The PDK used here is IHP SG13G2 with a modified .lib file: the timing, capacitance and power values were changed, while the .lef, .gds and wire RC files are unchanged. All results below are for the modified .lib, and differ from what the original PDK gives.

==> src/rtl/mdio_pkg.sv <==
// Shared types and constants for the MDIO management master: FSM states,
// start-of-frame codes, opcodes and per-field bit counts.
package mdio_pkg;

  typedef enum logic [2:0] {
    S_IDLE,
    S_PRE,
    S_HDR,
    S_TA,
    S_DATA,
    S_END
  } state_t;

  localparam logic [1:0] ST_C22 = 2'b01;
  localparam logic [1:0] ST_C45 = 2'b00;

  localparam logic [1:0] OP_C22_WRITE = 2'b01;
  localparam logic [1:0] OP_C22_READ  = 2'b10;
  localparam logic [1:0] OP_C45_ADDR  = 2'b00;
  localparam logic [1:0] OP_C45_WRITE = 2'b01;
  localparam logic [1:0] OP_C45_RINC  = 2'b10;
  localparam logic [1:0] OP_C45_READ  = 2'b11;

  localparam logic [1:0] TA_WRITE = 2'b10;

  localparam int HDR_BITS  = 14;
  localparam int TA_BITS   = 2;
  localparam int DATA_BITS = 16;

endpackage

==> src/rtl/mdc_clk_div.sv <==
// MDC generator: counts CLK_DIV cycles per half-period while a frame is active
// and strobes the edge that will raise or lower MDC.
module mdc_clk_div #(
  parameter int CLK_DIV = 25
) (
  input  logic clk,
  input  logic srst,
  input  logic start,
  input  logic run,
  output logic mdc,
  output logic fall_tick,
  output logic rise_tick
);

  localparam int CNT_W = $clog2(CLK_DIV);
  localparam logic [CNT_W-1:0] CNT_LAST = CNT_W'(CLK_DIV - 1);

  logic [CNT_W-1:0] cnt;
  logic             wrap;

  // Ticks mark the last cycle of a half-period; the flop update lands on that edge.
  assign wrap      = run && (cnt == CNT_LAST);
  assign rise_tick = wrap && !mdc;
  assign fall_tick = wrap && mdc;

  always_ff @(posedge clk) begin
    if (srst || start || !run) begin
      cnt <= '0;
      mdc <= 1'b0;
    end else if (cnt == CNT_LAST) begin
      cnt <= '0;
      mdc <= ~mdc;
    end else begin
      cnt <= cnt + CNT_W'(1);
    end
  end

endmodule

==> src/rtl/mdio_master.sv <==
// Clause 22 / Clause 45 MDIO master: accepts one command at a time over
// valid/ready, serialises the frame on MDC and returns a one-cycle response.
module mdio_master
  import mdio_pkg::*;
#(
  parameter int CLK_DIV      = 25,
  parameter int PREAMBLE_LEN = 32,
  parameter bit C45_EN       = 1'b1
) (
  input  logic        clk_125m_i,
  input  logic        srst_i,
  input  logic        cmd_valid_i,
  output logic        cmd_ready_o,
  input  logic        cmd_c45_i,
  input  logic [1:0]  cmd_op_i,
  input  logic [4:0]  cmd_phy_addr_i,
  input  logic [4:0]  cmd_reg_addr_i,
  input  logic [15:0] cmd_wdata_i,
  output logic        rsp_valid_o,
  output logic [15:0] rsp_rdata_o,
  output logic        rsp_err_o,
  output logic        mdc_o,
  output logic        mdio_o,
  output logic        mdio_oe_o,
  input  logic        mdio_i
);

  // Handshake: a command transfers on any cycle where cmd_valid_i and
  // cmd_ready_o are both high; ready is high only while the FSM is idle.
  state_t      state, state_nxt;
  logic [5:0]  bit_cnt, bit_cnt_nxt;
  logic [31:0] frame_sr, frame_sr_nxt;
  logic        is_read, is_read_nxt;
  logic        mdio_nxt, oe_nxt;
  logic [15:0] rd_sr;
  logic        ta_err;
  logic        cmd_fire, c45, op_bad, cmd_is_read, frame_done;
  logic        fall_tick, rise_tick;

  assign cmd_ready_o = (state == S_IDLE);
  assign cmd_fire    = cmd_valid_i && (state == S_IDLE);
  assign c45         = C45_EN && cmd_c45_i;
  assign op_bad      = !c45 && (cmd_op_i != OP_C22_WRITE) && (cmd_op_i != OP_C22_READ);
  assign cmd_is_read = c45 ? cmd_op_i[1] : (cmd_op_i == OP_C22_READ);
  assign frame_done  = (state == S_END) && fall_tick;

  mdc_clk_div #(.CLK_DIV(CLK_DIV)) u_div (
    .clk       (clk_125m_i),
    .srst      (srst_i),
    .start     (cmd_fire),
    .run       (state != S_IDLE),
    .mdc       (mdc_o),
    .fall_tick (fall_tick),
    .rise_tick (rise_tick)
  );

  always_ff @(posedge clk_125m_i) begin
    if (srst_i) begin
      state    <= S_IDLE;
      bit_cnt  <= '0;
      frame_sr <= '0;
      is_read  <= 1'b0;
    end else begin
      state    <= state_nxt;
      bit_cnt  <= bit_cnt_nxt;
      frame_sr <= frame_sr_nxt;
      is_read  <= is_read_nxt;
    end
  end

  // frame_sr[31] is always the bit on the wire once past the preamble.
  always_comb begin
    state_nxt    = state;
    bit_cnt_nxt  = bit_cnt;
    frame_sr_nxt = frame_sr;
    is_read_nxt  = is_read;
    unique case (state)
      S_IDLE: begin
        if (cmd_fire && !op_bad) begin
          is_read_nxt  = cmd_is_read;
          frame_sr_nxt = {(c45 ? ST_C45 : ST_C22), cmd_op_i, cmd_phy_addr_i,
                          cmd_reg_addr_i, TA_WRITE, cmd_wdata_i};
          if (PREAMBLE_LEN > 0) begin
            state_nxt   = S_PRE;
            bit_cnt_nxt = 6'(PREAMBLE_LEN - 1);
          end else begin
            state_nxt   = S_HDR;
            bit_cnt_nxt = 6'(HDR_BITS - 1);
          end
        end
      end
      S_PRE: begin
        if (fall_tick) begin
          if (bit_cnt == 6'd0) begin
            state_nxt   = S_HDR;
            bit_cnt_nxt = 6'(HDR_BITS - 1);
          end else begin
            bit_cnt_nxt = bit_cnt - 6'd1;
          end
        end
      end
      S_HDR, S_TA, S_DATA: begin
        if (fall_tick) begin
          frame_sr_nxt = {frame_sr[30:0], 1'b0};
          if (bit_cnt == 6'd0) begin
            if (state == S_HDR) begin
              state_nxt   = S_TA;
              bit_cnt_nxt = 6'(TA_BITS - 1);
            end else if (state == S_TA) begin
              state_nxt   = S_DATA;
              bit_cnt_nxt = 6'(DATA_BITS - 1);
            end else begin
              state_nxt   = S_END;
              bit_cnt_nxt = 6'd0;
            end
          end else begin
            bit_cnt_nxt = bit_cnt - 6'd1;
          end
        end
      end
      S_END: begin
        if (fall_tick) state_nxt = S_IDLE;
      end
      default: state_nxt = S_IDLE;
    endcase
  end

  // Pad drive for the bit that starts on the coming edge.
  always_comb begin
    oe_nxt   = 1'b0;
    mdio_nxt = 1'b1;
    unique case (state_nxt)
      S_PRE: oe_nxt = 1'b1;
      S_HDR: begin
        oe_nxt   = 1'b1;
        mdio_nxt = frame_sr_nxt[31];
      end
      S_TA, S_DATA: begin
        if (!is_read_nxt) begin
          oe_nxt   = 1'b1;
          mdio_nxt = frame_sr_nxt[31];
        end
      end
      default: ;
    endcase
  end

  always_ff @(posedge clk_125m_i) begin
    if (srst_i) begin
      mdio_o      <= 1'b1;
      mdio_oe_o   <= 1'b0;
      rd_sr       <= '0;
      ta_err      <= 1'b0;
      rsp_valid_o <= 1'b0;
      rsp_rdata_o <= '0;
      rsp_err_o   <= 1'b0;
    end else begin
      mdio_o      <= mdio_nxt;
      mdio_oe_o   <= oe_nxt;
      rsp_valid_o <= 1'b0;
      if (cmd_fire) begin
        rd_sr  <= '0;
        ta_err <= 1'b0;
      end
      if (rise_tick && (state == S_TA) && (bit_cnt == 6'd0)) ta_err <= mdio_i;
      if (rise_tick && (state == S_DATA)) rd_sr <= {rd_sr[14:0], mdio_i};
      if (cmd_fire && op_bad) begin
        rsp_valid_o <= 1'b1;
        rsp_err_o   <= 1'b1;
        rsp_rdata_o <= '0;
      end else if (frame_done) begin
        rsp_valid_o <= 1'b1;
        rsp_err_o   <= is_read && ta_err;
        rsp_rdata_o <= is_read ? rd_sr : 16'h0000;
      end
    end
  end

endmodule

==> config.mk <==
export PLATFORM = ihp-sg13g2
export DESIGN_NAME = mdio_master
export DESIGN_NICKNAME = d
export VERILOG_FILES = /design/src/rtl/mdio_pkg.sv /design/src/rtl/mdc_clk_div.sv /design/src/rtl/mdio_master.sv
export SDC_FILE = /design/constraint.sdc
export NUM_CORES = 1
export LEC_CHECK = 0
export BUFFER_PORTS_ARGS = -buffer_cell sg13g2_buf_4
export CAP_MARGIN = 20
export CORE_MARGIN = 18
export CORE_UTILIZATION = 52
export DETAILED_ROUTE_END_ITERATION = 6
export GPL_TIMING_DRIVEN = 1
export LIB_FILES = /design/modified/sg13g2_stdcell_typ_1p20V_25C.lib
export PLACE_DENSITY = 0.78
export SETUP_SLACK_MARGIN = 0.4
export SLEW_MARGIN = 20
export SYNTH_ARGS = -nofsm -noshare
export SYNTH_HDL_FRONTEND = slang
export SYNTH_SLANG_ARGS = --single-unit
==> constraint.sdc <==
create_clock -name clk_125m_i -period 1.7 [get_ports clk_125m_i]
set_input_delay 0.34 -clock clk_125m_i [delete_from_list [all_inputs] [get_ports clk_125m_i]]
set_output_delay 0.34 -clock clk_125m_i [all_outputs]
set_load 0.005 [all_outputs]
==> ihp-sg13g2_excerpts/config.mk <==
# Excerpt of ihp-sg13g2/config.mk
# A value set with ?= is a default, which the design's own settings replace.
export DONT_USE_CELLS += \
sg13g2_lgcp_1 \
sg13g2_sighold \
sg13g2_slgcp_1 \
sg13g2_dfrbp_2
export IO_PLACER_V ?= Metal2
export IO_PLACER_H ?= Metal3
export CORE_MARGIN ?= 17.5
export PLACE_DENSITY ?= 0.65
export MIN_ROUTING_LAYER    ?= Metal2
export MAX_ROUTING_LAYER    ?= Metal5
==> ihp-sg13g2_excerpts/tech.lef <==
# Excerpt of ihp-sg13g2/lef/sg13g2_tech.lef
LAYER Metal1
  TYPE ROUTING ;
  DIRECTION HORIZONTAL ;
  PITCH 0.42 ;
  WIDTH 0.16 ;
END Metal1
LAYER Metal2
  TYPE ROUTING ;
  DIRECTION VERTICAL ;
  PITCH 0.48 ;
  WIDTH 0.20 ;
END Metal2
LAYER Metal3
  TYPE ROUTING ;
  DIRECTION HORIZONTAL ;
  PITCH 0.42 ;
  WIDTH 0.20 ;
END Metal3
LAYER Metal4
  TYPE ROUTING ;
  DIRECTION VERTICAL ;
  PITCH 0.48 ;
  WIDTH 0.20 ;
END Metal4
LAYER Metal5
  TYPE ROUTING ;
  DIRECTION HORIZONTAL ;
  PITCH 0.42 ;
  WIDTH 0.20 ;
END Metal5
# Excerpt of ihp-sg13g2/lef/sg13g2_stdcell.lef
SITE CoreSite
  CLASS CORE ;
  SIZE 0.48 BY 3.78 ;
END CoreSite
==> ihp-sg13g2_excerpts/setRC.tcl <==
# Excerpt of ihp-sg13g2/setRC.tcl
# Resistance in kohm and capacitance in pF, per um of wire. Final timing uses extracted values instead.
set_layer_rc -layer Metal2 -resistance 2.53519E-03 -capacitance 1.69121E-04
set_layer_rc -layer Metal3 -resistance 1.54329E-03 -capacitance 1.82832E-04
set_layer_rc -layer Metal4 -resistance 6.31424E-04 -capacitance 1.66454E-04
set_layer_rc -layer Metal5 -resistance 6.84051E-04 -capacitance 8.57431E-05
set_wire_rc -signal -resistance 2.07259E-03 -capacitance 1.73072E-04
set_wire_rc -clock -resistance 2.48603E-03 -capacitance 1.44812E-04
==> ihp-sg13g2_excerpts/modified/cells.lib <==
/* modified .lib (not the original values) */
/* An excerpt, not the whole library; the values are the modified ones that the flow read. Cells:
   for some kinds of gate, the type with the most total area after synthesis of run 1. It also
   covers part of the worst setup path after layout of run 1. Delay tables are given for some arcs
   of that path, cut to the rows and columns near its slews and loads. Further tables are examples,
   with their first few index points only. Other cells, attributes and tables are omitted. */
/* /design/modified/sg13g2_stdcell_typ_1p20V_25C.lib (modified) */
library (sg13g2_stdcell_typ_1p20V_25C) {
  delay_model : table_lookup;
  capacitive_load_unit (1,pf);
  leakage_power_unit : "1pW";
  time_unit : "1ns";
  voltage_unit : "1V";
  nom_voltage : 1.2;
  power_lut_template (POWER_7x7ds1) {
    variable_1 : input_transition_time;
    variable_2 : total_output_net_capacitance;
  }
  lu_table_template (TIMING_DELAY_7x7ds1) {
    variable_1 : input_net_transition;
    variable_2 : total_output_net_capacitance;
  }
  power_lut_template (passive_POWER_7x1ds1) {
    variable_1 : input_transition_time;
  }
  cell (sg13g2_a21oi_1) {
    area : 9.072;
    cell_leakage_power : 58.3833;
    pin (Y) {
      direction : "output";
      function : "!((A1*A2)+B1)";
      internal_power () {
        related_pin : "B1";
        rise_power (POWER_7x7ds1) {
          index_1 ("0.0186, 0.0966");
          index_2 ("0.001, 0.0234");
          values ( \
            "0.00268983, 0.00322651", \
            "0.00261853, 0.00292801" \
          );
        }
      }
    }
    pin (A1) {
      direction : "input";
      capacitance : 0.00210974;
    }
    pin (A2) {
      direction : "input";
      capacitance : 0.00213464;
    }
    pin (B1) {
      direction : "input";
      capacitance : 0.0020148;
    }
  }
  cell (sg13g2_a21oi_2) {
    area : 14.5152;
    pin (Y) {
      direction : "output";
      function : "!((A1*A2)+B1)";
      timing () {
        related_pin : "A1";
        timing_sense : negative_unate;
        timing_type : combinational;
        cell_rise (TIMING_DELAY_7x7ds1) {
          index_1 ("0.0186, 0.0966, 0.174");
          index_2 ("0.001, 0.0468");
          values ( \
            "0.06318, 0.26421", \
            "0.0996009, 0.312122", \
            "0.118755, 0.352271" \
          );
        }
      }
    }
    pin (A1) {
      direction : "input";
      capacitance : 0.00406913;
    }
    pin (A2) {
      direction : "input";
      capacitance : 0.0042562;
    }
    pin (B1) {
      direction : "input";
      capacitance : 0.00394808;
    }
  }
  cell (sg13g2_and4_1) {
    area : 14.5152;
    cell_leakage_power : 100.26;
    pin (X) {
      direction : "output";
      function : "(A*B*C*D)";
      timing () {
        related_pin : "A";
        timing_sense : positive_unate;
        timing_type : combinational;
        cell_rise (TIMING_DELAY_7x7ds1) {
          index_1 ("0.0186, 0.0966, 0.174");
          index_2 ("0.001, 0.0234, 0.039");
          values ( \
            "0.147918, 0.255645, 0.314883", \
            "0.187018, 0.295637, 0.35477", \
            "0.218952, 0.328763, 0.38829" \
          );
        }
      }
    }
    pin (A) {
      direction : "input";
      capacitance : 0.00234607;
    }
    pin (B) {
      direction : "input";
      capacitance : 0.00247083;
    }
    pin (C) {
      direction : "input";
      capacitance : 0.00246628;
    }
    pin (D) {
      direction : "input";
      capacitance : 0.00247416;
    }
  }
  cell (sg13g2_buf_1) {
    area : 7.2576;
    cell_leakage_power : 69.4997;
    pin (X) {
      direction : "output";
      function : "A";
      timing () {
        related_pin : "A";
        timing_sense : positive_unate;
        timing_type : combinational;
        cell_rise (TIMING_DELAY_7x7ds1) {
          index_1 ("0.0186, 0.0966");
          index_2 ("0.001, 0.0234, 0.039");
          values ( \
            "0.0497009, 0.115315, 0.158891", \
            "0.0829743, 0.149228, 0.192875" \
          );
        }
      }
    }
    pin (A) {
      direction : "input";
      capacitance : 0.00228602;
    }
  }
  cell (sg13g2_dfrbpq_1) {
    area : 48.9888;
    cell_leakage_power : 321.625;
    pin (Q) {
      direction : "output";
      function : "IQ";
      timing () {
        related_pin : "CLK";
        timing_sense : non_unate;
        timing_type : rising_edge;
        cell_fall (TIMING_DELAY_7x7ds1) {
          index_1 ("0.0186, 0.0966");
          index_2 ("0.001, 0.0234");
          values ( \
            "0.163542, 0.221665", \
            "0.203408, 0.261664" \
          );
        }
      }
    }
    pin (CLK) {
      direction : "input";
      capacitance : 0.00229883;
      internal_power () {
        rise_power (passive_POWER_7x1ds1) {
          index_1 ("0.0186, 0.0966");
          values ( \
            "0.0112677, 0.0108737" \
          );
        }
      }
    }
    pin (D) {
      direction : "input";
      capacitance : 0.00117828;
    }
    pin (RESET_B) {
      direction : "input";
      capacitance : 0.00422193;
    }
    ff (IQ,IQN) {
      clear : "RESET_B'";
      clocked_on : "CLK";
      next_state : "D";
    }
  }
  cell (sg13g2_inv_1) {
    area : 5.4432;
    cell_leakage_power : 52.2927;
    pin (Y) {
      direction : "output";
      function : "!(A)";
      timing () {
        related_pin : "A";
        timing_sense : negative_unate;
        timing_type : combinational;
        cell_rise (TIMING_DELAY_7x7ds1) {
          index_1 ("0.0186, 0.0966");
          index_2 ("0.001, 0.0234, 0.039");
          values ( \
            "0.0318753, 0.13159, 0.198612", \
            "0.0617418, 0.197437, 0.26713" \
          );
        }
      }
    }
    pin (A) {
      direction : "input";
      capacitance : 0.00237998;
    }
  }
  cell (sg13g2_mux2_1) {
    area : 18.144;
    cell_leakage_power : 226.632;
    pin (X) {
      direction : "output";
      function : "(!S*A0)+(S*A1)";
      timing () {
        related_pin : "A0";
        timing_sense : positive_unate;
        timing_type : combinational;
        cell_rise (TIMING_DELAY_7x7ds1) {
          index_1 ("0.0186, 0.0966, 0.174");
          index_2 ("0.001, 0.0234, 0.039");
          values ( \
            "0.122087, 0.231219, 0.299815", \
            "0.176967, 0.286613, 0.355359", \
            "0.214313, 0.325339, 0.394305" \
          );
        }
      }
    }
    pin (A0) {
      direction : "input";
      capacitance : 0.00211322;
    }
    pin (A1) {
      direction : "input";
      capacitance : 0.0021923;
    }
    pin (S) {
      direction : "input";
      capacitance : 0.00383824;
    }
  }
  cell (sg13g2_nand2_1) {
    area : 7.2576;
    cell_leakage_power : 42.2477;
    pin (Y) {
      direction : "output";
      function : "!(A*B)";
      timing () {
        related_pin : "A";
        timing_sense : negative_unate;
        timing_type : combinational;
        cell_rise (TIMING_DELAY_7x7ds1) {
          index_1 ("0.0186, 0.0966, 0.174");
          index_2 ("0.001, 0.0234, 0.039");
          values ( \
            "0.0209006, 0.0799115, 0.119688", \
            "0.0402092, 0.119152, 0.160348", \
            "0.049845, 0.150243, 0.196359" \
          );
        }
      }
      internal_power () {
        related_pin : "B";
        rise_power (POWER_7x7ds1) {
          index_1 ("0.0186, 0.0966, 0.174");
          index_2 ("0.001, 0.0234, 0.039");
          values ( \
            "0.00199488, 0.00214576, 0.00212052", \
            "0.00183887, 0.00200654, 0.00201186", \
            "0.00195784, 0.00194348, 0.00198143" \
          );
        }
      }
    }
    pin (A) {
      direction : "input";
      capacitance : 0.00230874;
    }
    pin (B) {
      direction : "input";
      capacitance : 0.0023825;
    }
  }
  cell (sg13g2_nor2_1) {
    area : 7.2576;
    cell_leakage_power : 47.2664;
    pin (Y) {
      direction : "output";
      function : "!(A+B)";
      timing () {
        related_pin : "B";
        timing_sense : negative_unate;
        timing_type : combinational;
        cell_rise (TIMING_DELAY_7x7ds1) {
          index_1 ("0.0186, 0.0966");
          index_2 ("0.001, 0.0234, 0.039");
          values ( \
            "0.0531656, 0.251826, 0.386966", \
            "0.0874775, 0.304782, 0.440072" \
          );
        }
      }
    }
    pin (A) {
      direction : "input";
      capacitance : 0.00218929;
    }
    pin (B) {
      direction : "input";
      capacitance : 0.00210172;
    }
  }
  cell (sg13g2_o21ai_1) {
    area : 9.072;
    cell_leakage_power : 54.4552;
    pin (Y) {
      direction : "output";
      function : "!((A1+A2)*B1)";
      timing () {
        related_pin : "A1";
        timing_sense : negative_unate;
        timing_type : combinational;
        cell_rise (TIMING_DELAY_7x7ds1) {
          index_1 ("0.0186, 0.0966");
          index_2 ("0.001, 0.0234");
          values ( \
            "0.0848887, 0.284006", \
            "0.121092, 0.325161" \
          );
        }
      }
    }
    pin (A1) {
      direction : "input";
      capacitance : 0.00289953;
    }
    pin (A2) {
      direction : "input";
      capacitance : 0.00287292;
    }
    pin (B1) {
      direction : "input";
      capacitance : 0.00276028;
    }
  }
  cell (sg13g2_or2_1) {
    area : 9.072;
    cell_leakage_power : 58.5964;
    pin (X) {
      direction : "output";
      function : "(A+B)";
    }
    pin (A) {
      direction : "input";
      capacitance : 0.00244406;
    }
    pin (B) {
      direction : "input";
      capacitance : 0.00227415;
    }
  }
  cell (sg13g2_or4_1) {
    area : 14.5152;
    pin (X) {
      direction : "output";
      function : "(A+B+C+D)";
      timing () {
        related_pin : "D";
        timing_sense : positive_unate;
        timing_type : combinational;
        cell_fall (TIMING_DELAY_7x7ds1) {
          index_1 ("0.0186, 0.0966, 0.174, 0.3294");
          index_2 ("0.001, 0.0234");
          values ( \
            "0.24344, 0.393469", \
            "0.288176, 0.438818", \
            "0.329648, 0.48098", \
            "0.395767, 0.549818" \
          );
        }
      }
    }
    pin (A) {
      direction : "input";
      capacitance : 0.00256197;
    }
    pin (B) {
      direction : "input";
      capacitance : 0.00247218;
    }
    pin (C) {
      direction : "input";
      capacitance : 0.00243975;
    }
    pin (D) {
      direction : "input";
      capacitance : 0.00235847;
    }
  }
  cell (sg13g2_tiehi) {
    area : 7.2576;
    cell_leakage_power : 37.743;
    pin (L_HI) {
      direction : "output";
      function : "1";
    }
  }
  cell (sg13g2_xnor2_1) {
    area : 14.5152;
    cell_leakage_power : 134.389;
    pin (Y) {
      direction : "output";
      function : "!(A^B)";
      timing () {
        related_pin : "A";
        timing_sense : non_unate;
        timing_type : combinational;
        cell_rise (TIMING_DELAY_7x7ds1) {
          index_1 ("0.0186, 0.0966, 0.174");
          index_2 ("0.001, 0.0234, 0.039");
          values ( \
            "0.0854019, 0.292672, 0.433865", \
            "0.128642, 0.343175, 0.48494", \
            "0.155504, 0.386796, 0.529786" \
          );
        }
      }
    }
    pin (A) {
      direction : "input";
      capacitance : 0.00371038;
    }
    pin (B) {
      direction : "input";
      capacitance : 0.00335828;
    }
  }
}
The following results are with the modified .lib, not the original.
# After elaboration in Yosys (flattened, before gate mapping)

Cells that the tools add are included.

Memory bits (read-only): 0
Latch bits: 0
Register bits after elaboration: 85
Input port bits: 33
Output and inout bits: 22
Memories: 0
Memory bits (writable): 0

Shift operators: 0
Bitwise operators: 1
Div/mod/pow operators: 0
$add $sub $neg: 2
$mul: 0
Magnitude comparators: 0
Eq/ne operators: 16
Mux-type cells: 37
Reductions and logical operators: 34

Operators with widths:

| cell                  | number |
|---|---|
| $mux W32              | 2 |
| $pmux W32 S2          | 1 |
| $mux W16              | 3 |
| $mux W6               | 5 |
| $mux W3               | 7 |
| $pmux W6 S3           | 1 |
| $logic_and A1 B1 Y1   | 13 |
| $mux W1               | 13 |
| $eq A3 B2 Y1 const B  | 4 |
| $pmux W3 S4           | 1 |
| $eq A3 B3 Y1 const B  | 3 |
| $mux W4               | 2 |
| $reduce_bool A2 Y1    | 4 |
| $reduce_or A2 Y1      | 4 |
| $eq A3 B1 Y1 const B  | 2 |
| $logic_not A6 Y1      | 1 |
| $ne A2 B2 Y1 const B  | 3 |
| $reduce_bool A3 Y1    | 2 |
| $sub A6 B1 Y6 const B | 1 |
| $add A5 B1 Y5 const B | 1 |
| $eq A5 B5 Y1 const B  | 1 |
| $logic_not A1 Y1      | 4 |
| $ne A2 B1 Y1 const B  | 2 |
| $pmux W1 S2           | 2 |
| other kinds (7)       | 8 |

# Depth between registers and ports, before layout

Gate-level depths: netlist of run 1.

Word-level depth: 10
Gate-level depth with buffers: 8
Mapped depth without buffers: 7

# Hierarchy

Synthesis of run 1 repeated with hierarchy kept, for this count alone.

Cell total of the unflattened synthesis: 427
Area total of the unflattened synthesis: 7279.3 um^2

Modules (own cells, without submodules):

| module      | instances | area an instance (um^2) | cells an instance |
|---|---|---|---|
| mdio_master | 1         | 6696.8                  | 394 |
| mdc_clk_div | 1         | 582.4                   | 33 |

# Worst setup path before layout of run 1

No wires, ideal clock.

Kind: register to register
From: reg bit_cnt[0]
To: reg state[0]
Cell stages (with the launch flop): 7
Arrival: 1591 ps
Data required time: 1566 ps
Slack: -25 ps
Period minus slack after synthesis: 1725 ps
Cells stage by stage: dfrbpq_1 > or4_2 > or3_2 > or4_1 > a21oi_2 > nor2_1 > nor2_1

Longest elaborated chain between the ends: 4

Ends and longest elaborated chain:

| item                       | RTL line                              | text |
|---|---|---|
| from (decl)                | mdio_master.sv:31                     | `logic [5:0] bit_cnt, bit_cnt_nxt;` |
| from (signal assigned)     | mdio_master.sv:65                     | `bit_cnt <= bit_cnt_nxt;` |
| $logic_not A6 Y1 (*)       | mdio_master.sv:94, mdio_master.sv:105 |  |
| $mux W3 (on tied branches) | mdio_master.sv:105, mdio_master.sv:94 |  |
| $mux W3 (on tied branches) | mdio_master.sv:103, mdio_master.sv:93 |  |
| $pmux W3 S4 (*)            | mdio_master.sv:77                     | `unique case (state)` |
| to (signal assigned)       | mdio_master.sv:64                     | `state <= state_nxt;` |
| to (decl)                  | mdio_master.sv:30                     | `state_t state, state_nxt;` |

Mark *: on every way between the ends. The rest lies on a longest branch, timed or not.
A chain may end at the register's enable or synchronous reset.

# Final worst setup path of run 1

From: reg bit_cnt[3]
To: reg state[0]

The elaborated chain is that of the path after synthesis.

# Cells and area after synthesis of run 1, for the excerpt's cell types

Instances and area:

| cell             | number | area (um^2) |
|---|---|---|
| dfrbpq_1         | 85     | 4164.0 |
| a21oi_1          | 76     | 689.5 |
| nand2_1          | 74     | 537.1 |
| buf_1            | 28     | 203.2 |
| nor2_1           | 27     | 196.0 |
| o21ai_1          | 17     | 154.2 |
| inv_1            | 12     | 65.3 |
| xnor2_1          | 4      | 58.1 |
| mux2_1           | 2      | 36.3 |
| and4_1           | 2      | 29.0 |
| or2_1            | 2      | 18.1 |
| a21oi_2          | 1      | 14.5 |
| or4_1            | 1      | 14.5 |
| tiehi            | 1      | 7.3 |
| other types (18) | 116    | 1189.1 |
| total            | 448    | 7376.2 |

# Cell delays on the worst setup path of the routed design of run 1

Extracted parasitics: loads include the wires, and delays are computed at the effective capacitance, not at the whole load.

Kind: register to register
Clock arrival at the launching flip-flop: 0.3347 ns

Arcs:

| cell     | pins     | transitions  | wire delay to the input (ns) | input transition (ns) | load capacitance (pF) | arc delay (ns) | output arrival (ns) |
|---|---|---|---|---|---|---|---|
| dfrbpq_1 | CLK to Q | rise to fall | 0.0000                       | 0.0336                | 0.0068                | 0.1862         | 0.5210 |
| or4_2    | A to X   | fall to fall | 0.0001                       | 0.0318                | 0.0065                | 0.4305         | 0.9515 |
| or3_2    | C to X   | fall to fall | 0.0000                       | 0.0992                | 0.0139                | 0.3521         | 1.3036 |
| or4_1    | D to X   | fall to fall | 0.0001                       | 0.0974                | 0.0066                | 0.3260         | 1.6297 |
| a21oi_2  | A1 to Y  | fall to rise | 0.0000                       | 0.0893                | 0.0097                | 0.1364         | 1.7661 |
| nor2_1   | A to Y   | rise to fall | 0.0001                       | 0.1086                | 0.0055                | 0.1031         | 1.8693 |
| nor2_1   | B to Y   | fall to rise | 0.0001                       | 0.0653                | 0.0022                | 0.0847         | 1.9541 |

Arrival: 1.9541 ns
Data required time: 1.8993 ns
Slack: -0.0548 ns

The following results are with the modified .lib, not the original.
==> results of run 1 <==
==> synth_stat cells (3+ instances only) <==
master / number
and2_1: 3
nand4_1: 5
a221oi_1: 3
nor2b_1: 7
a22oi_1: 31
dfrbpq_1: 85
o21ai_1: 17
nand3_1: 41
buf_1: 28
inv_1: 12
nor2_1: 27
nor3_1: 5
nand2b_1: 7
a21oi_1: 76
nand2_1: 74
xnor2_1: 4
==> metrics by stage <==
stage	worst slack (ps)	hold slack (ps)	power (mW)	instances	TNS (ps)
3_3_place_gp	-22.4	309	3.22	621	-22.4
5_1_grt	-112	146	5.36	697	-482
2_1_floorplan	-0.107	283	3.06	532	-0.107
4_1_cts	-13.3	162	5.08	677	-18.5
6_report	-54.8	168	5.22	697	-110
3_5_place_dp	-51.0	306	3.23	621	-135
==> routing by layer <==
layer / vias up / global-route usage / share of wire
Metal5: - / 0 / 0
Metal4: 0 / 0.00268 / 0.061
Metal3: 172 / 0.121 / 0.38
Metal2: 1859 / 0.226 / 0.56
Metal1: 2053 / - / -
==> cell families (layout without fill, tap and decap cells) <==
logic type             after synthesis  count (layout)  share of synthesized area
AND/OR/NAND/NOR                    183             183                      0.209
AO/OA/AOI/OAI                      130             130                      0.171
flip-flops                          85              85                      0.565
buffers and inverters               41             206                     0.0374
XOR/XNOR                             6               6                     0.0118
multiplexers                         2               2                    0.00492
other                                1              85                   0.000984
==> final cells by class <==
cell class / instances / share of cell area
Clock buffer: 17 / 0.0365
Clock inverter: 11 / 0.00557
Inverter: 13 / 0.00692
Multi-Input combinational cell: 321 / 0.311
Sequential cell: 85 / 0.389
Tie cell: 85 / 0.0574
Timing Repair Buffer: 165 / 0.193
==> registers in the layout (all words and copies together) (netlist names) <==
| signal | count |
|---|---|
| mdio_oe_o | 1 |
| rsp_err_o | 1 |
| rd_sr | 16 |
| bit_cnt | 6 |
| rsp_valid_o | 1 |
| is_read | 1 |
| u_div.cnt | 5 |
| mdio_o | 1 |
| ta_err | 1 |
| u_div.mdc | 1 |
| frame_sr | 32 |
| rsp_rdata_o | 16 |
| state | 3 |
==> repair_timing <==
| action | CTS | global route |
|---|---|---|
| setup buffers | 28 | 20 |
| pin swaps | 22 | 66 |
| cloned | 0 | 0 |
| hold buffers | 0 | 0 |
| resized for setup | 55 | 105 |
| endpoints found under the setup margin | 80 | 82 |
==> power groups by stage <==
| stage | clock, mW | combinational, mW | sequential (mW) |
|---|---|---|---|
| 5_1_grt | 1.91 | 0.583 | 2.87 |
| 3_3_place_gp | 0 | 0.327 | 2.89 |
| 4_1_cts | 1.82 | 0.397 | 2.87 |
| 6_report | 1.80 | 0.545 | 2.87 |
| 3_5_place_dp | 0 | 0.336 | 2.90 |
| 2_1_floorplan | 0 | 0.178 | 2.89 |
==> worst reg2reg max path, stage delays in order (launching register included) <==
cell and delay [ps]:
dfrbpq_1 190, or4_2 430, or3_2 350, or4_1 330
a21oi_2 140, nor2_1 100, nor2_1 80
==> path summary, 6_finish.rpt <==
kind / start / endpoint / slack (ps) / depth (start not counted)
max: bit_cnt[3]$_SDFFE_PP0P_ / state[0]$_SDFF_PP0_ / -50 / 6
min: srst_i / frame_sr[10]$_SDFFE_PP0P_ / 170 / 2
max reg2reg: bit_cnt[3]$_SDFFE_PP0P_ / state[0]$_SDFF_PP0_ / -50 / 6
min reg2reg: frame_sr[6]$_SDFFE_PP0P_ / frame_sr[6]$_SDFFE_PP0P_ / 320 / 2
==> impl_metrics.json, run 1 <==
{
  "final-hold-violation-count": 0,
  "power.density_nw_per_um2": 485,
  "final_nets": 721,
  "drtPass1Iterations": 4,
  "grt_max_degree": 17,
  "die_x_um": 155,
  "yosysUniqueCellTypes": 32,
  "crit_chain": "or4_2, or3_2, or4_1, a21oi_2, nor2_1, nor2_1",
  "synth_area_sq_um": 7380,
  "ys_seq_area_frac": 0.565,
  "cts.sinks": 85,
  "ir_worst_vdd_mv": 17.0,
  "ioPinCount": 55,
  "cts-root-buf": "buf_4",
  "worst_setup_path_start_kind": "register",
  "final_common_cell": "tiehi",
  "nWellTaps": 0,
  "max_slew_margin": 0.862,
  "setup_viol": 3,
  "crit_path_max_fanout": 4,
  "h-tree-depth": 4,
  "place.gp.congestion": 0.492,
  "cp_slowest_cell": "or4_2",
  "rsz0062_at_grt": "true",
  "cts.reportedPaths.clkPinSlew_ps": 40,
  "synth.top_cell.area_share": 0.565,
  "die_area_sq_um": 24100,
  "worstMarginPinSlew_ps": 346,
  "synth.largest_area_cell": "dfrbpq_1",
  "final_util": 0.774,
  "synth_area_per_cell_sq_um": 16.5,
  "crit_arrival_ps": 1950,
  "cp.buffers_inverters": 0,
  "grt_pass1_wl_mm": 23.7,
  "row_count": 31,
  "syn2layout_area_growth_pct": 45.7,
  "wl_metal4_mm": 1.02,
  "grt_usage": 0.0841,
  "multi_input_area_sq_um": 3350,
  "final_cell_area_sq_um": 10700,
  "core_area_sq_um": 13900,
  "regArea_sq_um": 4180,
  "cts_made_buffers": 17,
  "seqPwrFrac": 0.550,
  "finClkSkew_ps": 4.37,
  "insertion_delay_ps": 340,
  "drt_iter0_markers": 298,
  "p_int_mw": 4.48,
  "die_h_um": 155,
  "fill_cells": 543,
  "wl_metal2_mm": 9.29,
  "num_vias": 4084,
  "max_stage_delay_ps": 430,
  "violations": "max-fanout violations, negative setup slack",
  "ys_warn_count": 1,
  "setup_ws_ps": -54.8,
  "swShare": 0.142,
  "required_ps": 1900,
  "p_sw_mw": 0.738,
  "critical_path_class": "register to register",
  "start_util": 0.531,
  "hpwl_mm": 10.6,
  "antenna-diode-count": 0,
  "grt_pass1_vias": 3865,
  "cts_tree": "done",
  "drc": 0,
  "postSynth.topFlopCell": "dfrbpq_1",
  "dr_wl_metal3_mm": 6.37,
  "viasPerCell": 5.86,
  "port_buffers": 54,
  "crit_path_end_kind": "register",
  "p_leak_nw": 179,
  "status": "finished, violations left",
  "min_path_type": "input pin to register",
  "drt_wl_total_mm": 16.7,
  "fin_crit_ps": 1750,
  "cts_max_path_buffers": 2,
  "fmax_mhz": 570,
  "power_frac_comb": 0.104,
  "drv_fanout": 1,
  "grt_overflow_total": 0,
  "synth_cells": 448,
  "cpLargestDelayFamily": "simple AND/OR/NAND/NOR gates",
  "timing.final.crit_share": 1.03,
  "slew_viol_final": 0,
  "max_cap_viol_count": 0,
  "synth_seq_cells": 85,
  "synth.area.top_cells": "dfrbpq_1 (56%), a21oi_1 (9.3%), nand2_1 (7.3%), nand3_1 (5.0%), a22oi_1 (4.6%)",
  "mostFrequentLayoutCells": "tiehi (85), dfrbpq_1 (77), buf_1 (70)",
  "antenna_found_initial": 0,
  "ant_nets": 0,
  "wl_per_cell_um": 23.9,
  "p_clk_frac": 0.345,
  "drive_above_1_share": 0.308,
  "crit_path_frequent_cell": "nor2_1",
  "postPlaceCellArea_sq_um": 9080
}
Note: power is estimated with default switching activity, not from simulation.
==> run 2: changes to the inputs <==
==> constraint.sdc (replaced) <==
create_clock -name clk_125m_i -period 1.6 [get_ports clk_125m_i]
set_input_delay 0.32 -clock clk_125m_i [delete_from_list [all_inputs] [get_ports clk_125m_i]]
set_output_delay 0.32 -clock clk_125m_i [all_outputs]
set_load 0.005 [all_outputs]
The following results are with the modified .lib, not the original.
==> impl_metrics.json, run 2 (synthesized netlist as in run 1, its figures left out) <==
{
  "status": "finished, violations left",
  "violations": "max-fanout violations, negative setup slack",
  "instances_no_fill": 695,
  "wl_metal2_mm": 8.90,
  "ir_worst_vdd_mv": 7.97,
  "cts_tree": "done",
  "timing.final.crit_share": 1.08,
  "mostFrequentLayoutCells": "tiehi (85), dfrbpq_1 (78), buf_1 (61)",
  "start_util": 0.531,
  "antenna-diode-count": 0,
  "nWellTaps": 0,
  "crit_chain": "or4_2, or3_2, or4_1, a21oi_2, nor2_1, nor2_1",
  "final-hold-violation-count": 0,
  "reg_top3": "frame_sr: 32 flops, rd_sr: 16 flops, rsp_rdata_o: 16 flops",
  "largest-register": "frame_sr",
  "postPlaceCellArea_sq_um": 9190,
  "hpwl_mm": 10.4,
  "min_path_type": "input pin to register",
  "final_cell_area_sq_um": 10700,
  "drt_wl_total_mm": 15.6,
  "endpoint": "state[0]$_SDFF_PP0_",
  "final_nets": 719,
  "p_leak_nw": 178,
  "grt_pass1_vias": 3926,
  "crit_arrival_ps": 1920,
  "power.density_nw_per_um2": 515,
  "die_area_sq_um": 24100,
  "worst_setup_path_start_kind": "register",
  "drv_fanout": 1,
  "drc": 0,
  "max_stage_delay_ps": 430,
  "wl_metal4_um": 582,
  "drtPass1Iterations": 4,
  "grt_usage": 0.0853,
  "dr_wl_metal3_mm": 6.10,
  "rsz0062_at_grt": "true",
  "setup_ws_ps": -132,
  "antenna_found_initial": 0,
  "ant_nets": 0,
  "slew_viol_final": 0,
  "cp.depth": 6,
  "wl_per_cell_um": 22.4,
  "h-tree-depth": 4,
  "top_layer": "Metal4",
  "insertion_delay_ps": 330,
  "r2r_slack_ps": -130,
  "grt_pass1_wl_mm": 24.0,
  "grt_overflow_total": 0,
  "place.gp.congestion": 0.506,
  "drive_above_1_share": 0.324,
  "crit_path_max_fanout": 4,
  "cts.reportedPaths.clkPinSlew_ps": 30,
  "port_buffers": 54,
  "final_util": 0.769,
  "timing.rr.start": "bit_cnt[3]$_SDFFE_PP0P_",
  "num_vias": 3942,
  "final_common_cell": "tiehi",
  "cpLargestDelayFamily": "simple AND/OR/NAND/NOR gates",
  "max_cap_viol_count": 0,
  "finClkSkew_ps": 4.65,
  "cts_made_buffers": 17,
  "grt_max_degree": 17,
  "core_area_sq_um": 13900,
  "worstMarginPinSlew_ps": 288,
  "drt_iter0_markers": 233,
  "crit_path_frequent_cell": "nor2_1",
  "row_count": 31,
  "post-place-ws_ps": -168,
  "setup_viol": 7,
  "cts-root-buf": "buf_4",
  "r2r.worst_path.cells": 6,
  "die_x_um": 155,
  "syn2layout_area_growth_pct": 44.7,
  "fin_crit_ps": 1730,
  "max_slew_margin": 0.885,
  "die_h_um": 155,
  "ioPinCount": 55,
  "reg2reg_to": "state[0]$_SDFF_PP0_",
  "fmax_mhz": 577,
  "p_total_mw": 5.50,
  "cts.sinks": 85,
  "critical_path.startpoint": "bit_cnt[3]$_SDFFE_PP0P_",
  "largest_reg_flops": 32,
  "cts_max_path_buffers": 2,
  "cts_hold_buf": 0,
  "dpl.cell_count": 623,
  "critical_path_class": "register to register",
  "cp.buffers_inverters": 0,
  "cp_slowest_cell": "or4_2",
  "crit_path_end_kind": "register",
  "viasPerCell": 5.67,
  "required_ps": 1790
}
-- run 2: cell types whose count changed in the layout (fill, tap and decap cells not counted), moves of 3 or more --
cell / change
a21oi_1: -3
a21oi_2: +3
buf_1: -9
buf_16: -4
buf_2: +8
buf_8: +4
nand2_1: +5
nand2_2: -5
nor2_1: -3
nor2_2: +3
-- run 2: worst min path at each step --
stage | start | endpoint | slack [ps] | depth (start not counted)
after floorplan | bit_cnt[5]$_SDFFE_PP0P_ | bit_cnt[5]$_SDFFE_PP0P_ | 290 | 2
after global placement | frame_sr[3]$_SDFFE_PP0P_ | frame_sr[3]$_SDFFE_PP0P_ | 310 | 2
after detailed placement | bit_cnt[5]$_SDFFE_PP0P_ | bit_cnt[5]$_SDFFE_PP0P_ | 310 | 2
after CTS | srst_i | frame_sr[6]$_SDFFE_PP0P_ | 160 | 2
after global routing | srst_i | frame_sr[7]$_SDFFE_PP0P_ | 150 | 2
final | srst_i | frame_sr[7]$_SDFFE_PP0P_ | 180 | 2
-- run 2: cell type report --
| type | instances | area (sq um) |
|---|---|---|
| tie cells | 85 | 617 |
| fillers | 558 | 3220 |
| clock buffers | 17 | 392 |
| multi-input cells | 321 | 3370 |
| clock inverters | 11 | 59.9 |
| inverters | 13 | 74.4 |
| repair buffers | 163 | 1980 |
| flip-flops and latches | 85 | 4180 |
-- run 2: metrics by stage --
step | TNS, ps | hold slack [ps]
global route | -2280 | 155
CTS | -434 | 162
floorplan | -264 | 287
finish | -697 | 175
detailed placement | -1940 | 310
global placement | -262 | 307
-- run 2: what timing repair did --
| item | 4_1_cts | 5_1_grt |
|---|---|---|
| endpoints found under the setup margin | 80 | 83 |
| gates resized for setup | 76 | 63 |
| setup buffers | 28 | 16 |
| pin swaps | 28 | 28 |
-- run 2: power by group --
| part | internal (mW) | switching [mW] |
|---|---|---|
| sequential | 3.02 | 0.0253 |
| clock | 1.37 | 0.523 |
| combinational | 0.343 | 0.215 |
| total | 4.74 | 0.763 |
-- run 2: layer usage --
| layer | track usage | vias to the layer above |
|---|---|---|
| Metal1 | - | 2038 |
| Metal2 | 0.236 | 1795 |
| Metal3 | 0.119 | 109 |
| Metal4 | 0 | 0 |
| Metal5 | 0 | - |
==> run 3: changes to the inputs <==
--- a/config.mk
+++ b/config.mk
@@ -7,6 +7,7 @@
 export LEC_CHECK = 0
 export BUFFER_PORTS_ARGS = -buffer_cell sg13g2_buf_4
 export CAP_MARGIN = 20
+export CORE_ASPECT_RATIO = 2
 export CORE_MARGIN = 18
 export CORE_UTILIZATION = 52
 export DETAILED_ROUTE_END_ITERATION = 6
The following results are with the modified .lib, not the original.
==> impl_metrics.json, run 3 (synthesized netlist as in run 1, its figures left out) <==
{
  "grt_pass1_wl_mm": 26.2,
  "cts_hold_buf": 0,
  "ioPinCount": 55,
  "row_count": 44,
  "cts_tree": "done",
  "required_ps": 1750,
  "critical_path_class": "register to register",
  "drt_iter0_markers": 338,
  "drive_above_1_share": 0.358,
  "ant_nets": 0,
  "hold_path_end": "rd_sr[9]$_SDFFE_PP0P_",
  "worstMarginPinSlew_ps": 318,
  "num_vias": 4249,
  "drt_wl_total_mm": 18.6,
  "drc": 0,
  "slew_viol_final": 0,
  "cts_made_buffers": 17,
  "status": "finished, violations left",
  "hpwl_mm": 11.2,
  "cp_slowest_cell": "or4_2",
  "largest_reg_flops": 32,
  "grt_usage": 0.0958,
  "r2r.worst_path.cells": 6,
  "crit_path_max_fanout": 4,
  "min_from": "srst_i",
  "insertion_delay_ps": 300,
  "r2r_slack_ps": -260,
  "syn2layout_area_growth_pct": 55.7,
  "ir_worst_vdd_mv": 10.1,
  "fin_crit_ps": 1860,
  "die_h_um": 204,
  "finClkSkew_ps": 6.31,
  "setup_ws_ps": -260,
  "postPlaceCellArea_sq_um": 9220,
  "cpLargestDelayFamily": "simple AND/OR/NAND/NOR gates",
  "fmax_mhz": 538,
  "drv_fanout": 1,
  "antenna_found_initial": 0,
  "crit_path_end_kind": "register",
  "start_util": 0.531,
  "largest-register": "frame_sr",
  "p_leak_nw": 167,
  "cts-root-buf": "buf_8",
  "grt_overflow_total": 0,
  "whs_ps": 202,
  "power.density_nw_per_um2": 630,
  "h-tree-depth": 4,
  "crit_arrival_ps": 2010,
  "nWellTaps": 0,
  "timing.rr.start": "bit_cnt[3]$_SDFFE_PP0P_",
  "core_area_sq_um": 13900,
  "reg2reg_to": "mdio_oe_o$_SDFF_PP0_",
  "setup_viol": 10,
  "die_area_sq_um": 24600,
  "whs_path_depth": 2,
  "fill_cells": 456,
  "crit_path_frequent_cell": "a21oi_1",
  "reg_top3": "frame_sr: 32 flops, rd_sr: 16 flops, rsp_rdata_o: 16 flops",
  "final_common_cell": "tiehi",
  "die_x_um": 120,
  "max_slew_margin": 0.873,
  "antenna-diode-count": 0,
  "timing.final.crit_share": 1.16,
  "cts_max_path_buffers": 2,
  "cts.reportedPaths.clkPinSlew_ps": 30,
  "mostFrequentLayoutCells": "tiehi (85), dfrbpq_1 (82), a21oi_2 (67)",
  "wl_per_cell_um": 26.5,
  "worst_setup_path_start_kind": "register",
  "port_buffers": 54,
  "crit_chain": "or4_2, or3_2, nor2_1, a21oi_1, a221oi_1, a21oi_1",
  "place.gp.congestion": 0.499,
  "drtPass1Iterations": 4,
  "final_cell_area_sq_um": 11500,
  "rsz0062_at_grt": "true",
  "min_path_type": "input pin to register",
  "violations": "max-fanout violations, negative setup slack",
  "grt_max_degree": 17,
  "cp.buffers_inverters": 0,
  "viasPerCell": 6.06,
  "final_nets": 721,
  "max_cap_viol_count": 0,
  "max_stage_delay_ps": 450,
  "final-hold-violation-count": 0,
  "cts.sinks": 85,
  "grt_pass1_vias": 4003
}
==> run 3: timing repair <==
| item | CTS | global route |
|---|---|---|
| setup endpoints to repair | 80 | 82 |
| setup buffers | 33 | 10 |
| gates resized for setup | 130 | 52 |
| pin swaps | 39 | 37 |
| gates cloned | 0 | 0 |
==> run 3: worst max-delay path by stage <==
stage	from	to	cells after the start
after floorplan	bit_cnt[1]$_SDFFE_PP0P_	state[0]$_SDFF_PP0_	6
after global placement	bit_cnt[3]$_SDFFE_PP0P_	state[0]$_SDFF_PP0_	6
after detailed placement	bit_cnt[3]$_SDFFE_PP0P_	mdio_oe_o$_SDFF_PP0_	6
after CTS	bit_cnt[3]$_SDFFE_PP0P_	mdio_oe_o$_SDFF_PP0_	6
after global routing	bit_cnt[3]$_SDFFE_PP0P_	mdio_oe_o$_SDFF_PP0_	6
final	bit_cnt[3]$_SDFFE_PP0P_	mdio_oe_o$_SDFF_PP0_	6
==> run 3: final cells by class <==
class                           count  area (sq um)  area share
Inverter                           13          78.0     0.00679
Multi-Input combinational cell    321          3500       0.304
Timing Repair Buffer              165          2290       0.199
Clock inverter                     11          59.9     0.00521
Clock buffer                       21           778      0.0678
Sequential cell                    85          4170       0.363
Tie cell                           85           617      0.0537
==> run 3: layer usage <==
metal	vias to the layer above	track usage	wire (um)
Metal5	-	0	8
Metal4	2	0.00618	1370
Metal3	217	0.113	6130
Metal2	1963	0.282	11000
Metal1	2067	-	-
==> run 3: stage by stage <==
| step | setup TNS (ps) | setup WS, ps | std cells | utilization | power (mW) |
|---|---|---|---|---|---|
| after floorplan | -264 | -100 | 532 | - | 3.26 |
| after CTS | -567 | -120 | 691 | 0.793 | 7.07 |
| after global routing | -4340 | -377 | 701 | 0.827 | 7.38 |
| after detailed placement | -940 | -176 | 626 | 0.664 | 3.44 |
| final | -1140 | -260 | 701 | 0.827 | 7.24 |
| after global placement | -328 | -110 | 626 | 0.664 | 3.43 |
==> run 3: worst register-to-register path, delay by kind of cell (launching register included) <==
kind,cells,stage delay (ps)
AOI/OAI and AO/OA,3,560
DFF,1,190
and+or+nand+nor,3,960
==> run 3: where the power goes <==
part | switching (mW) | internal, mW
clock network | 0.667 | 2.75
logic | 0.256 | 0.501
registers | 0.0331 | 3.03
total | 0.956 | 6.28
